--- config.mk ---
export PLATFORM = ihp-sg13g2
export DESIGN_NAME = jtag_link_arb
export DESIGN_NICKNAME = d
export VERILOG_FILES = /design/src/rtl/jtag_link_pkg.sv /design/src/rtl/jtag_rx_deframer.sv /design/src/rtl/jtag_link_arb.sv
export SDC_FILE = /design/constraint.sdc
export NUM_CORES = 1
export LEC_CHECK = 0
export BUFFER_PORTS_ARGS = -buffer_cell sg13g2_buf_4
export CAP_MARGIN = 10
export CELL_PAD_IN_SITES_DETAIL_PLACEMENT = 1
export CELL_PAD_IN_SITES_GLOBAL_PLACEMENT = 2
export CORE_MARGIN = 22
export CORE_UTILIZATION = 26
export CTS_BUF_LIST = sg13g2_buf_4
export CTS_CLUSTER_SIZE = 4
export DETAILED_ROUTE_END_ITERATION = 16
export GPL_ROUTABILITY_DRIVEN = 0
export GPL_TIMING_DRIVEN = 1
export MAX_ROUTING_LAYER = Metal4
export PLACE_DENSITY = 0.6
export SYNTH_ARGS = -nofsm -noshare
export SYNTH_HDL_FRONTEND = slang
export SYNTH_SLANG_ARGS = --single-unit
--- constraint.sdc ---
create_clock -name iCLK -period 1.8 [get_ports iCLK]
set_clock_uncertainty 0.2 [all_clocks]
set_input_delay 0.09 -clock iCLK [delete_from_list [all_inputs] [get_ports iCLK]]
set_output_delay 0.09 -clock iCLK [all_outputs]
set_load 0.05 [all_outputs]
--- src/rtl/jtag_link_pkg.sv ---
// Shared constants and types for the USB-JTAG link arbiter.
// Channel framing is compiled in when JTAG_ARB_FRAMING_EN is defined.
package jtag_link_pkg;
  localparam logic [7:0] ESC_BYTE = 8'hFE;
  localparam logic       CH0      = 1'b0;
  localparam logic       CH1      = 1'b1;

  typedef enum logic [2:0] {TX_IDLE, TX_ESC, TX_SEL, TX_DATA, TX_GAP} txState_t;

`ifdef JTAG_ARB_FRAMING_EN
  localparam bit FRAMING_EN = 1'b1;
`else
  localparam bit FRAMING_EN = 1'b0;
`endif

  function automatic int cntWidth(input int t);
    return (t < 2) ? 1 : $clog2(t);
  endfunction
endpackage

--- src/rtl/jtag_rx_deframer.sv ---
// Routes received bytes to a requester channel; decodes FE escapes when
// JTAG_ARB_FRAMING_EN is defined, otherwise everything goes to channel 0.
module jtag_rx_deframer
  import jtag_link_pkg::*;
(
  input  logic       iCLK,
  input  logic       iRST_n,
  input  logic [7:0] iRxD_DATA,
  input  logic       iRxD_Ready,
  output logic [7:0] oRx_DATA,
  output logic [1:0] oRx_Valid,
  output logic       oRx_Err
);
`ifdef JTAG_ARB_FRAMING_EN
  logic escFlag;
  logic rxCh;

  always_ff @(posedge iCLK) begin
    if (iRST_n) begin
      escFlag   <= 1'b0;
      rxCh      <= CH0;
      oRx_DATA  <= 8'h00;
      oRx_Valid <= 2'b00;
      oRx_Err   <= 1'b0;
    end else begin
      oRx_Valid <= 2'b00;
      oRx_Err   <= 1'b0;
      if (iRxD_Ready) begin
        if (escFlag) begin
          // Byte after an escape: channel select, literal FE, or garbage
          escFlag <= 1'b0;
          if (iRxD_DATA == {7'b0, CH0} || iRxD_DATA == {7'b0, CH1}) begin
            rxCh <= iRxD_DATA[0];
          end else if (iRxD_DATA == ESC_BYTE) begin
            oRx_DATA  <= iRxD_DATA;
            oRx_Valid <= {rxCh, ~rxCh};
          end else begin
            oRx_Err <= 1'b1;
          end
        end else if (iRxD_DATA == ESC_BYTE) begin
          escFlag <= 1'b1;
        end else begin
          oRx_DATA  <= iRxD_DATA;
          oRx_Valid <= {rxCh, ~rxCh};
        end
      end
    end
  end
`else
  assign oRx_Err = 1'b0;

  always_ff @(posedge iCLK) begin
    if (iRST_n) begin
      oRx_DATA  <= 8'h00;
      oRx_Valid <= 2'b00;
    end else begin
      oRx_Valid <= {1'b0, iRxD_Ready};
      if (iRxD_Ready) oRx_DATA <= iRxD_DATA;
    end
  end
`endif
endmodule

--- src/rtl/jtag_link_arb.sv ---
// Round-robin arbiter of two byte requesters onto the usb_jtag transmitter,
// with inter-byte gap, stall timeout and (JTAG_ARB_FRAMING_EN) FE framing.
module jtag_link_arb
  import jtag_link_pkg::*;
#(
  parameter int TIMEOUT = 50_000_000
) (
  input  logic       iCLK,
  input  logic       iRST_n,
  input  logic [7:0] iCh0_DATA,
  input  logic [7:0] iCh1_DATA,
  input  logic       iCh0_Valid,
  input  logic       iCh1_Valid,
  output logic       oCh0_Ack,
  output logic       oCh1_Ack,
  output logic [7:0] oTxD_DATA,
  output logic       oTxD_Start,
  input  logic       iTxD_Done,
  input  logic [7:0] iRxD_DATA,
  input  logic       iRxD_Ready,
  output logic [7:0] oRx_DATA,
  output logic [1:0] oRx_Valid,
  output logic       oTimeout,
  output logic       oRx_Err
);
  localparam int            CW      = cntWidth(TIMEOUT);
  localparam logic [CW-1:0] CNT_MAX = CW'(TIMEOUT - 1);

  txState_t      state, stateNx, succ, succNx;
  logic          grantCh, grantNx, rrLast;
  logic [7:0]    dataLat, dataNx;
  logic          lastValid, lastCh;
  logic [CW-1:0] cnt;
  logic [1:0]    ackQ;
  logic          toQ;
  logic          sending, doneEv, toHit, grantEv, sameCh;

  assign sending = (state == TX_ESC) || (state == TX_SEL) || (state == TX_DATA);
  assign doneEv  = sending && iTxD_Done;
  assign toHit   = sending && !iTxD_Done && (cnt == CNT_MAX);
  assign grantEv = (state == TX_IDLE) && (iCh0_Valid || iCh1_Valid);
  assign grantNx = (iCh0_Valid && iCh1_Valid) ? ~rrLast : iCh1_Valid;
  assign dataNx  = grantNx ? iCh1_DATA : iCh0_DATA;
  assign sameCh  = lastValid && (lastCh == grantCh);

  always_ff @(posedge iCLK) begin
    if (iRST_n) begin
      state     <= TX_IDLE;
      succ      <= TX_IDLE;
      grantCh   <= CH0;
      dataLat   <= 8'h00;
      rrLast    <= CH1;
      lastValid <= 1'b0;
      lastCh    <= CH0;
      cnt       <= '0;
      ackQ      <= 2'b00;
      toQ       <= 1'b0;
    end else begin
      state <= stateNx;
      succ  <= succNx;
      if (grantEv) begin
        grantCh <= grantNx;
        dataLat <= dataNx;
        rrLast  <= grantNx;
      end
      cnt  <= (sending && stateNx == state) ? cnt + CW'(1) : '0;
      ackQ <= 2'b00;
      toQ  <= 1'b0;
      if (doneEv && state == TX_DATA) ackQ <= {grantCh, ~grantCh};
      if (doneEv && state == TX_SEL) begin
        lastValid <= 1'b1;
        lastCh    <= grantCh;
      end
      // Abort: forget what the host last saw so the next byte re-selects
      if (toHit) begin
        ackQ      <= {grantCh, ~grantCh};
        toQ       <= 1'b1;
        lastValid <= 1'b0;
      end
    end
  end

  always_comb begin
    stateNx = state;
    succNx  = succ;
    unique case (state)
      TX_IDLE:
        if (grantEv)
          stateNx = (FRAMING_EN && (!(lastValid && lastCh == grantNx) || dataNx == ESC_BYTE))
                    ? TX_ESC : TX_DATA;
      TX_ESC, TX_SEL, TX_DATA: begin
        if (doneEv) begin
          stateNx = TX_GAP;
          if (state == TX_ESC)      succNx = sameCh ? TX_DATA : TX_SEL;
          else if (state == TX_SEL) succNx = (dataLat == ESC_BYTE) ? TX_ESC : TX_DATA;
          else                      succNx = TX_IDLE;
        end else if (toHit) begin
          stateNx = TX_GAP;
          succNx  = TX_IDLE;
        end
      end
      TX_GAP:  stateNx = succ;
      default: stateNx = TX_IDLE;
    endcase
  end

  always_comb begin
    oTxD_Start = sending;
    oTxD_DATA  = 8'h00;
    unique case (state)
      TX_ESC:  oTxD_DATA = ESC_BYTE;
      TX_SEL:  oTxD_DATA = {7'b0, grantCh};
      TX_DATA: oTxD_DATA = dataLat;
      default: oTxD_DATA = 8'h00;
    endcase
  end

  assign oCh0_Ack = ackQ[0];
  assign oCh1_Ack = ackQ[1];
  assign oTimeout = toQ;

  jtag_rx_deframer uRx (
    .iCLK      (iCLK),
    .iRST_n    (iRST_n),
    .iRxD_DATA (iRxD_DATA),
    .iRxD_Ready(iRxD_Ready),
    .oRx_DATA  (oRx_DATA),
    .oRx_Valid (oRx_Valid),
    .oRx_Err   (oRx_Err)
  );
endmodule

After elaboration in Yosys (flattened, before gate mapping)
Cells that the tools add are included.
{"block": "totals", "ff_bits": 57, "in_bits": 30, "output_inout_bits": 23}
{"block": "classes", "n_addsub": 1, "n_eq_ne": 8, "muxes": 16, "n_bitwise": 3, "reduce_logical": 19}
{"cell": "$add A26 B1 Y26 const B", "n": 1}
{"cell": "$eq A26 B26 Y1 const B", "n": 1}
{"cell": "$pmux W8 S3", "n": 1}
{"cell": "$mux W3", "n": 5}
{"cell": "$mux W2", "n": 5}
{"cell": "$logic_and A1 B1 Y1", "n": 9}
{"cell": "$pmux W3 S3", "n": 1}
{"cell": "$eq A8 B8 Y1 const B", "n": 1}
{"cell": "$mux W8", "n": 1}
{"cell": "$eq A3 B2 Y1 const B", "n": 2}
{"cell": "$reduce_or A2 Y1", "n": 2}
{"cell": "$eq A3 B1 Y1 const B", "n": 1}
{"cell": "$eq A3 B3 Y1", "n": 1}
{"cell": "$eq A3 B3 Y1 const B", "n": 1}
{"cell": "$logic_not A3 Y1", "n": 1}
{"cell": "$logic_or A1 B1 Y1", "n": 3}
{"cell": "$mux W1", "n": 3}
{"cell": "$not A1 Y1", "n": 3}
{"cell": "$reduce_or A3 Y1", "n": 1}
{"cell": "$reduce_and A2 Y1", "n": 1}
{"cell": "$reduce_bool A2 Y1", "n": 1}
{"cell": "$eq A1 B1 Y1", "n": 1}
{"cell": "$logic_not A1 Y1", "n": 1}

Logic depth before layout (Yosys ltp)
Gate-level depths: netlist (run 1).
{"block": "logic_depth", "depth_word": 12, "mapped_depth": 7, "mapped_depth_nobuf": 6}

Hierarchy
From an unflattened synthesis (run 1), not the netlist that was laid out.
{"block": "unflattened", "cells_unflattened": 303, "area_unflattened_um2": 5083.9}
{"module": "jtag_link_arb", "instances": 1, "cells_each": 264, "area_each_um2": 4372.7, "seq_area_each_um2": 2253.5}
{"module": "jtag_rx_deframer", "instances": 1, "cells_each": 39, "area_each_um2": 711.2, "seq_area_each_um2": 440.9}

Worst setup path before layout (run 1)
No wires, ideal clock.
{"block": "synth_path", "path_type": "reg-to-reg", "from": "reg state[2]", "to": "reg cnt[21]", "t_arrival_ps": 1098, "slack_ps": 380, "path_stages_with_launch": 8, "synth_period_minus_slack_ps": 1420, "path_cell_list": "dfrbpq_1 -> buf_1 -> or2_1 -> inv_1 -> nand2_1 -> nand2b_2 -> buf_4 -> nor2_1"}
{"block": "synth_via", "elab_chain_len": 12, "elab_cells_between_ends": 20, "cone_classes": "eq/ne: 5; mux: 4; bitwise: 1; reduce/logical: 10"}
{"item": "start, declared", "line": "jtag_link_arb.sv:29", "source": "txState_t state, stateNx, succ, succNx;"}
{"item": "start signal, assigned", "line": "jtag_link_arb.sv:59", "source": "state <= stateNx;"}
{"item": "$eq A3 B1 Y1 / $eq A3 B2 Y1 (equally long branches)", "line": "jtag_link_arb.sv:38", "source": "assign sending = (state == TX_ESC) || (state == TX_SEL) || (state == TX_DATA);"}
{"item": "$logic_or A1 B1 Y1", "line": "jtag_link_arb.sv:38"}
{"item": "$logic_or A1 B1 Y1 (*)", "line": "jtag_link_arb.sv:38"}
{"item": "named net oTxD_Start", "line": "jtag_link_arb.sv:17", "source": "output logic oTxD_Start,"}
{"item": "$logic_and A1 B1 Y1 (2 in a row)", "line": "jtag_link_arb.sv:40", "source": "assign toHit = sending && !iTxD_Done && (cnt == CNT_MAX);"}
{"item": "$mux W3", "line": "jtag_link_arb.sv:97", "source": "end else if (toHit) begin"}
{"item": "$mux W3", "line": "jtag_link_arb.sv:92", "source": "if (doneEv) begin"}
{"item": "$pmux W3 S3", "line": "jtag_link_arb.sv:86", "source": "unique case (state)"}
{"item": "$eq A3 B3 Y1", "line": "jtag_link_arb.sv:66", "source": "cnt <= (sending && stateNx == state) ? cnt + CW'(1) : '0;"}
{"item": "$logic_and A1 B1 Y1 (*)", "line": "jtag_link_arb.sv:66"}
{"item": "$not A1 Y1 (no line) (*)"}
{"item": "$reduce_or A2 Y1 (no line) (*)"}
{"item": "end signal, assigned", "line": "jtag_link_arb.sv:66"}
{"item": "end, declared", "line": "jtag_link_arb.sv:33", "source": "logic [CW-1:0] cnt;"}
The timed path passes the listed nets; every way through them passes the cells marked *.
A chain may end at the register's enable or synchronous reset.

Worst setup path after layout (run 1)
{"block": "layout_path", "from": "in iCh1_Valid", "to": "reg dataLat[3]"}
{"block": "layout_via", "elab_chain_len": 3, "elab_cells_between_ends": 5, "cone_classes": "mux: 2; reduce/logical: 3"}
{"item": "start, declared", "line": "jtag_link_arb.sv:13", "source": "input logic iCh1_Valid,"}
{"item": "$logic_and A1 B1 Y1", "line": "jtag_link_arb.sv:42", "source": "assign grantNx = (iCh0_Valid && iCh1_Valid) ? ~rrLast : iCh1_Valid;"}
{"item": "$mux W1", "line": "jtag_link_arb.sv:42"}
{"item": "$mux W8", "line": "jtag_link_arb.sv:43", "source": "assign dataNx = grantNx ? iCh1_DATA : iCh0_DATA;"}
{"item": "end signal, assigned", "line": "jtag_link_arb.sv:63", "source": "dataLat <= dataNx;"}
{"item": "end, declared", "line": "jtag_link_arb.sv:31", "source": "logic [7:0] dataLat, dataNx;"}
Parallel ways exist; a longest one is shown, timed or not.

==> flow_metrics.tcl, run 1 <==
set metrics [dict create \
    areaGrowthSynthToFinish_pct 34.9 \
    maxCapViolCount 0 \
    tightest_slew_ns 0.319 \
    finalCritPeriodShare 0.936 \
    seqCellArea_um2 2690 \
    drv_fanout 0 \
    final_common_cell "buf_4" \
    drtPass1Iterations 4 \
    cts.repair.resized 0 \
    hold_path_depth 2 \
    clk_pin_slew_ns 0.05 \
    vias 2415 \
    clockBufferDepth 2 \
    synthXorXnorAreaFrac 0.0618 \
    multi_input_area_um2 2260 \
    worst_setup_path_start_kind "input port" \
    ys_warn_count 1 \
    start_util 0.263 \
    cts_tree "built" \
    comb_power_share 0.188 \
    drc 0 \
    grt_usage 0.0607 \
    utilization 0.354 \
    post_drt_wl_per_cell_um 22.6 \
    critPathMaxStageDelay_ns 0.38 \
    antenna_cells 0 \
    status "completed" \
    max-vdd-ir-drop_mv 5.89 \
    htreeDepth 3 \
    hp-class "register to register" \
    synth.top_cell.area_share 0.521 \
    cts_setup_buffers 0 \
    fillers 1409 \
    seqPwrFrac 0.648 \
    dieArea_um2 34200 \
    crit_type "input port to register" \
    portBuffers 50 \
    cp_top_family "buffers and inverters" \
    ys_seq_area_frac 0.521 \
    synth.cell_area_um2 5170 \
    critPathMostFrequentCell "dlygate4sd3_1" \
    yosys_register_bits 55 \
    synth_cells 315 \
    arrival_ns 1.60 \
    max_freq_mhz 594 \
    p_sw_uw 603 \
    endpoint_kind "register" \
    num_rows 37 \
    sw_frac_of_total 0.217 \
    synth.distinct_cells 33 \
    layout_common_cells "59 x buf_4, 55 x dfrbpq_1, 55 x tiehi" \
    grt_first_pass_wirelength_mm 16.9 \
    synthSimpleGateAreaFrac 0.280 \
    dp_hpwl_mm 8.27 \
    p_clk_frac 0.164 \
    die_w_um 185 \
    tns_ns 0 \
    ant_nets 0 \
    cts-hold-fix-buffers 30 \
    hold_slack_ns 0.113 \
    cts-buffers-inserted 9 \
    worstPathMaxFanout 8 \
    p_int_uw 2170 \
    power-per-cell-area_nw_per_um2 399 \
    synth_compound_area_frac 0.0681 \
    chipHeight_um 185 \
    grt_pass1_vias 2717 \
    drtIter0Drc 67 \
    setup_viol 0 \
    rrSetupSlack_ns 0.18 \
    clkLatencyLatePin_ns 0.24 \
    p_leak_uw 0.790 \
    grt_max_degree 9 \
    nNetsFinal 499 \
    critPathBufInv 5 \
    pin_count 53 \
    rsz0062_at_grt "no" \
    worst_r2r_path_depth 6 \
    cp_num_cells 9 \
    fin_cells 468 \
    synth_top_area_cell "dfrbpq_1" \
    slowest_stage "dlygate4sd3_1" \
    hold_viol 0 \
    timing.slew.headroom 0.873 \
    crit_chain "dlygate4sd3_1 -> buf_4 -> inv_1 -> a21oi_1 -> buf_1 -> mux2_1 -> dlygate4sd3_1 -> nor2_1 -> nor3_1" \
    critPathRequiredTime_ns 1.72 \
    drive_above_1_share 0.145 \
    cts_root_buffer "buf_4" \
    tapCellCount 0 \
    synthTopCellsByArea "dfrbpq_1 52%, nor2_1 7.0%, a21oi_1 4.7%" \
    cts_num_sinks 55 \
    routed_wl_mm 10.6 \
    fin_crit_ns 1.68 \
    slew_viol_final 0 \
    synth_mux_area_frac 0.0281 \
    viasPerCell 5.16 \
    total_power_uw 2780 \
    overflow 0 \
    synth_comb_area_leader "simple AND/OR/NAND/NOR gates" \
    core_um2 19700 \
    syn_area_per_cell_um2 16.4 \
    antenna_found_initial 0 \
    dp.cells 428 \
]
==> state kept, by name, indices dropped and copies added, names as in the netlist <==
name,flops
cnt,26
dataLat,8
uRx.oRx_DATA,8
state,3
ackQ,2
succ,2
grantCh,1
lastCh,1
lastValid,1
oTimeout,1
rrLast,1
uRx.oRx_Valid,1
==> power by group through the flow <==
stage | Clock (uW) | Sequential [uW] | Combinational (uW)
2_1_floorplan | 0 | 1820 | 292
3_3_place_gp | 0 | 1820 | 479
3_5_place_dp | 0 | 1830 | 480
4_1_cts | 495 | 1800 | 533
5_1_grt | 535 | 1800 | 577
6_report | 456 | 1800 | 523
==> cell families (layout without fill, tap and decap cells) <==
kind of cell | count (synthesis) | in the layout
AND/OR/NAND/NOR | 161 | 161
AO/OA/AOI/OAI | 37 | 37
XOR/XNOR | 22 | 22
other | 2 | 57
buffers and inverters | 30 | 128
multiplexers | 8 | 8
flip-flops | 55 | 55
==> per-layer routing <==
layer   routed length (um)  up-vias  track usage  share of wire
Metal5                   0        -            -              0
Metal4                  14        0            0         0.0013
Metal3                4510        6       0.0690           0.43
Metal2                6040     1053        0.110           0.57
Metal1                   -     1356            -              -
==> cell type report <==
| type | instances | area share |
|---|---|---|
| Sequential cell | 55 | 0.387 |
| Multi-Input combinational cell | 228 | 0.325 |
| Timing Repair Buffer | 101 | 0.197 |
| Tie cell | 57 | 0.0593 |
| Clock buffer | 9 | 0.0187 |
| Inverter | 17 | 0.0133 |
| Clock inverter | 1 | 0.000781 |
==> final timing paths <==
| path | startpoint | to |
|---|---|---|
| setup / recovery | iCh1_Valid | dataLat[3] |
| setup reg to reg | cnt[12] | state[2] |
| hold reg to reg | uRx.oRx_DATA[1] | uRx.oRx_DATA[1] |
| hold / removal | uRx.oRx_DATA[1] | uRx.oRx_DATA[1] |
==> tightest hold or removal path, cell delays in order (launching register included) <==
cell	delay [ns]
dfrbpq_1	0.19
nand2b_1	0.04
a21oi_1	0.05
==> metrics by stage <==
| step | worst slack (ns) | cell area (um^2) |
|---|---|---|
| 3_5_place_dp | 0.191 | 6340 |
| 6_report | 0.116 | 6970 |
| 4_1_cts | 0.109 | 6970 |
| 3_3_place_gp | 0.244 | 6340 |
| 2_1_floorplan | 0.380 | 5570 |
| 5_1_grt | 0.0177 | 6970 |
==> cells in the mapped netlist (all sizes together) <==
cell type	instances
or4	3
a22oi	5
buf	13
inv	17
or3	1
nand2	24
tielo	1
nand4	12
dfrbpq	55
xor2	16
or2	2
nand2b	16
mux2	8
and2	2
and3	2
nor4	5
nor3	19
and4	1
o21ai	3
nor2	51
a21o	2
a21oi	27
nand3b	1
tiehi	1
nor2b	7
xnor2	6
nand3	15
Note: power is estimated with default switching activity, not from simulation.
==> inputs of run 2 (changes only) <==
- CORE_MARGIN: 22 -> unset
- REMOVE_ABC_BUFFERS: unset -> 1
==> run 2 against run 1 <==
  * Sequential power is essentially flat
  * Die area decreased by 9.5%
  * Highest routed layer unchanged
  * Total power grew 0.64%
  * Clock power about the same
  * Clock-buffer cell count unchanged
  * Cell count is 1.7% higher
  * Largest power group unchanged
  * Core utilization increased by 1.7 points
==> flow_metrics.tcl, run 2 (synthesis gave the netlist of run 1 again) <==
set metrics [dict create \
    status "completed" \
    grt_pass1_vias 2778 \
    dr_wl_metal4_um 50 \
    portBuffers 50 \
    clk_pin_slew_ns 0.05 \
    power-per-cell-area_nw_per_um2 393 \
    seqCellArea_um2 2690 \
    rrSetupSlack_ns 0.17 \
    finalCritPeriodShare 0.946 \
    metal2_length_mm 6.29 \
    fillers 1382 \
    core_um2 19100 \
    drtPass1Iterations 4 \
    cp_num_cells 8 \
    cts_root_buffer "buf_4" \
    die_w_um 176 \
    cts.repair.resized 0 \
    worst_setup_path_start_kind "input port" \
    cts-hold-fix-buffers 38 \
    routed_wl_mm 10.6 \
    setup_viol 0 \
    nNetsFinal 507 \
    drc 0 \
    antenna_cells 0 \
    critPathBufInv 4 \
    ant_nets 0 \
    chipHeight_um 176 \
    worstPathMaxFanout 8 \
    fin_cells 476 \
    min_to "state[1]" \
    maxCapViolCount 0 \
    overflow 0 \
    arrival_ns 1.62 \
    multi_input_area_um2 2260 \
    critPathRequiredTime_ns 1.72 \
    grt_usage 0.0682 \
    pin_count 53 \
    critPathMostFrequentCell "dlygate4sd3_1" \
    post_drt_wl_per_cell_um 22.2 \
    largestRegisters "cnt: 26 flops, dataLat: 8 flops, uRx.oRx_DATA: 8 flops" \
    cts_tree "built" \
    hold_path_depth 5 \
    dieArea_um2 31000 \
    grt_max_degree 9 \
    htreeDepth 3 \
    rsz0062_at_grt "no" \
    layout_common_cells "59 x buf_4, 55 x dfrbpq_1, 55 x tiehi" \
    grt_first_pass_wirelength_mm 17.6 \
    hold_path.startpoint "iCh1_Valid" \
    cts_setup_buffers 0 \
    p_leak_uw 0.743 \
    utilization 0.372 \
    worstReg2RegEnd "state[2]" \
    rr_startpoint "cnt[13]" \
    start_util 0.270 \
    critPathMaxStageDelay_ns 0.38 \
    total_power_uw 2800 \
    tns_ns 0 \
    max_freq_mhz 587 \
    endpoint_kind "register" \
    crit_type "input port to register" \
    max-vdd-ir-drop_mv 4.31 \
    tightest_slew_ns 0.322 \
    tapCellCount 0 \
    cp_top_family "buffers and inverters" \
    largest_reg_flops 26 \
    viasPerCell 5.05 \
    clkLatencyLatePin_ns 0.24 \
    dp.cells 428 \
    cts_num_sinks 55 \
    areaGrowthSynthToFinish_pct 37.7 \
    hp-class "input port to register" \
    cts-buffers-inserted 9 \
    timing.slew.headroom 0.871 \
    fin_crit_ns 1.70 \
    dp_hpwl_mm 8.00 \
    top_register "cnt" \
    drtIter0Drc 84 \
    final_common_cell "buf_4" \
    drive_above_1_share 0.141 \
    clockBufferDepth 2 \
    antenna_found_initial 0 \
    crit_chain "dlygate4sd3_1 -> buf_4 -> a21oi_1 -> buf_1 -> mux2_1 -> dlygate4sd3_1 -> nor2_1 -> nor3_1" \
    hold_viol 0 \
    dr_wl_metal3_mm 4.22 \
    vias 2403 \
    drv_fanout 0 \
    slowest_stage "dlygate4sd3_1" \
    num_rows 36 \
    slew_viol_final 0 \
    worst_r2r_path_depth 6 \
]
[run 2: cell count changes in the layout (fill, tap and decap cells not counted), sizes merged]
cell,before,now
dlygate4sd3,30,38
[run 2: layout make-up]
class	instances	area share
flip-flops and latches	55	0.379
inverters	17	0.0130
clock inverters	1	0.000765
clock buffers	9	0.0184
repair buffers	109	0.213
multi-input cells	228	0.318
tie cells	57	0.0581
[run 2: through the flow]
stage	area (um^2)	setup slack, ns	hold WS (ns)
after global placement	6360	0.226	0.0611
after floorplan	5460	0.147	-0.0573
after detailed placement	6360	0.191	0.0662
after global routing	7110	0.0142	0.0400
after CTS	7110	0.120	0.0198
final	7110	0.0964	0.0266
[run 2: metal layers]
layer   GRT usage  part of all wire  vias to the layer above
Metal1          -                 -                     1370
Metal2      0.132              0.60                     1024
Metal3     0.0717              0.40                        9
Metal4          0            0.0047                        0
Metal5          -                 0                        -
[run 2: worst max path at each step]
stage / end / startpoint / slack [ns]
finish: dataLat[3] / iCh0_Valid / 0.1
global route: state[2] / cnt[13] / 0.01
floorplan: cnt[15] / state[1] / 0.15
detailed placement: state[2] / cnt[13] / 0.19
global placement: state[2] / cnt[13] / 0.23
CTS: dataLat[5] / iCh0_Valid / 0.12
[run 2: power by group]
part / internal (uW) / total (uW) / switching, uW
Combinational: 249 / 542 / 293
Sequential: 1750 / 1800 / 43.6
Clock: 187 / 457 / 270
[run 2: worst min-delay path: stages]
cell     delay [ns]
buf_4          0.06
nor3_1         0.09
nor4_1         0.09
inv_1          0.04
a22oi_1        0.06
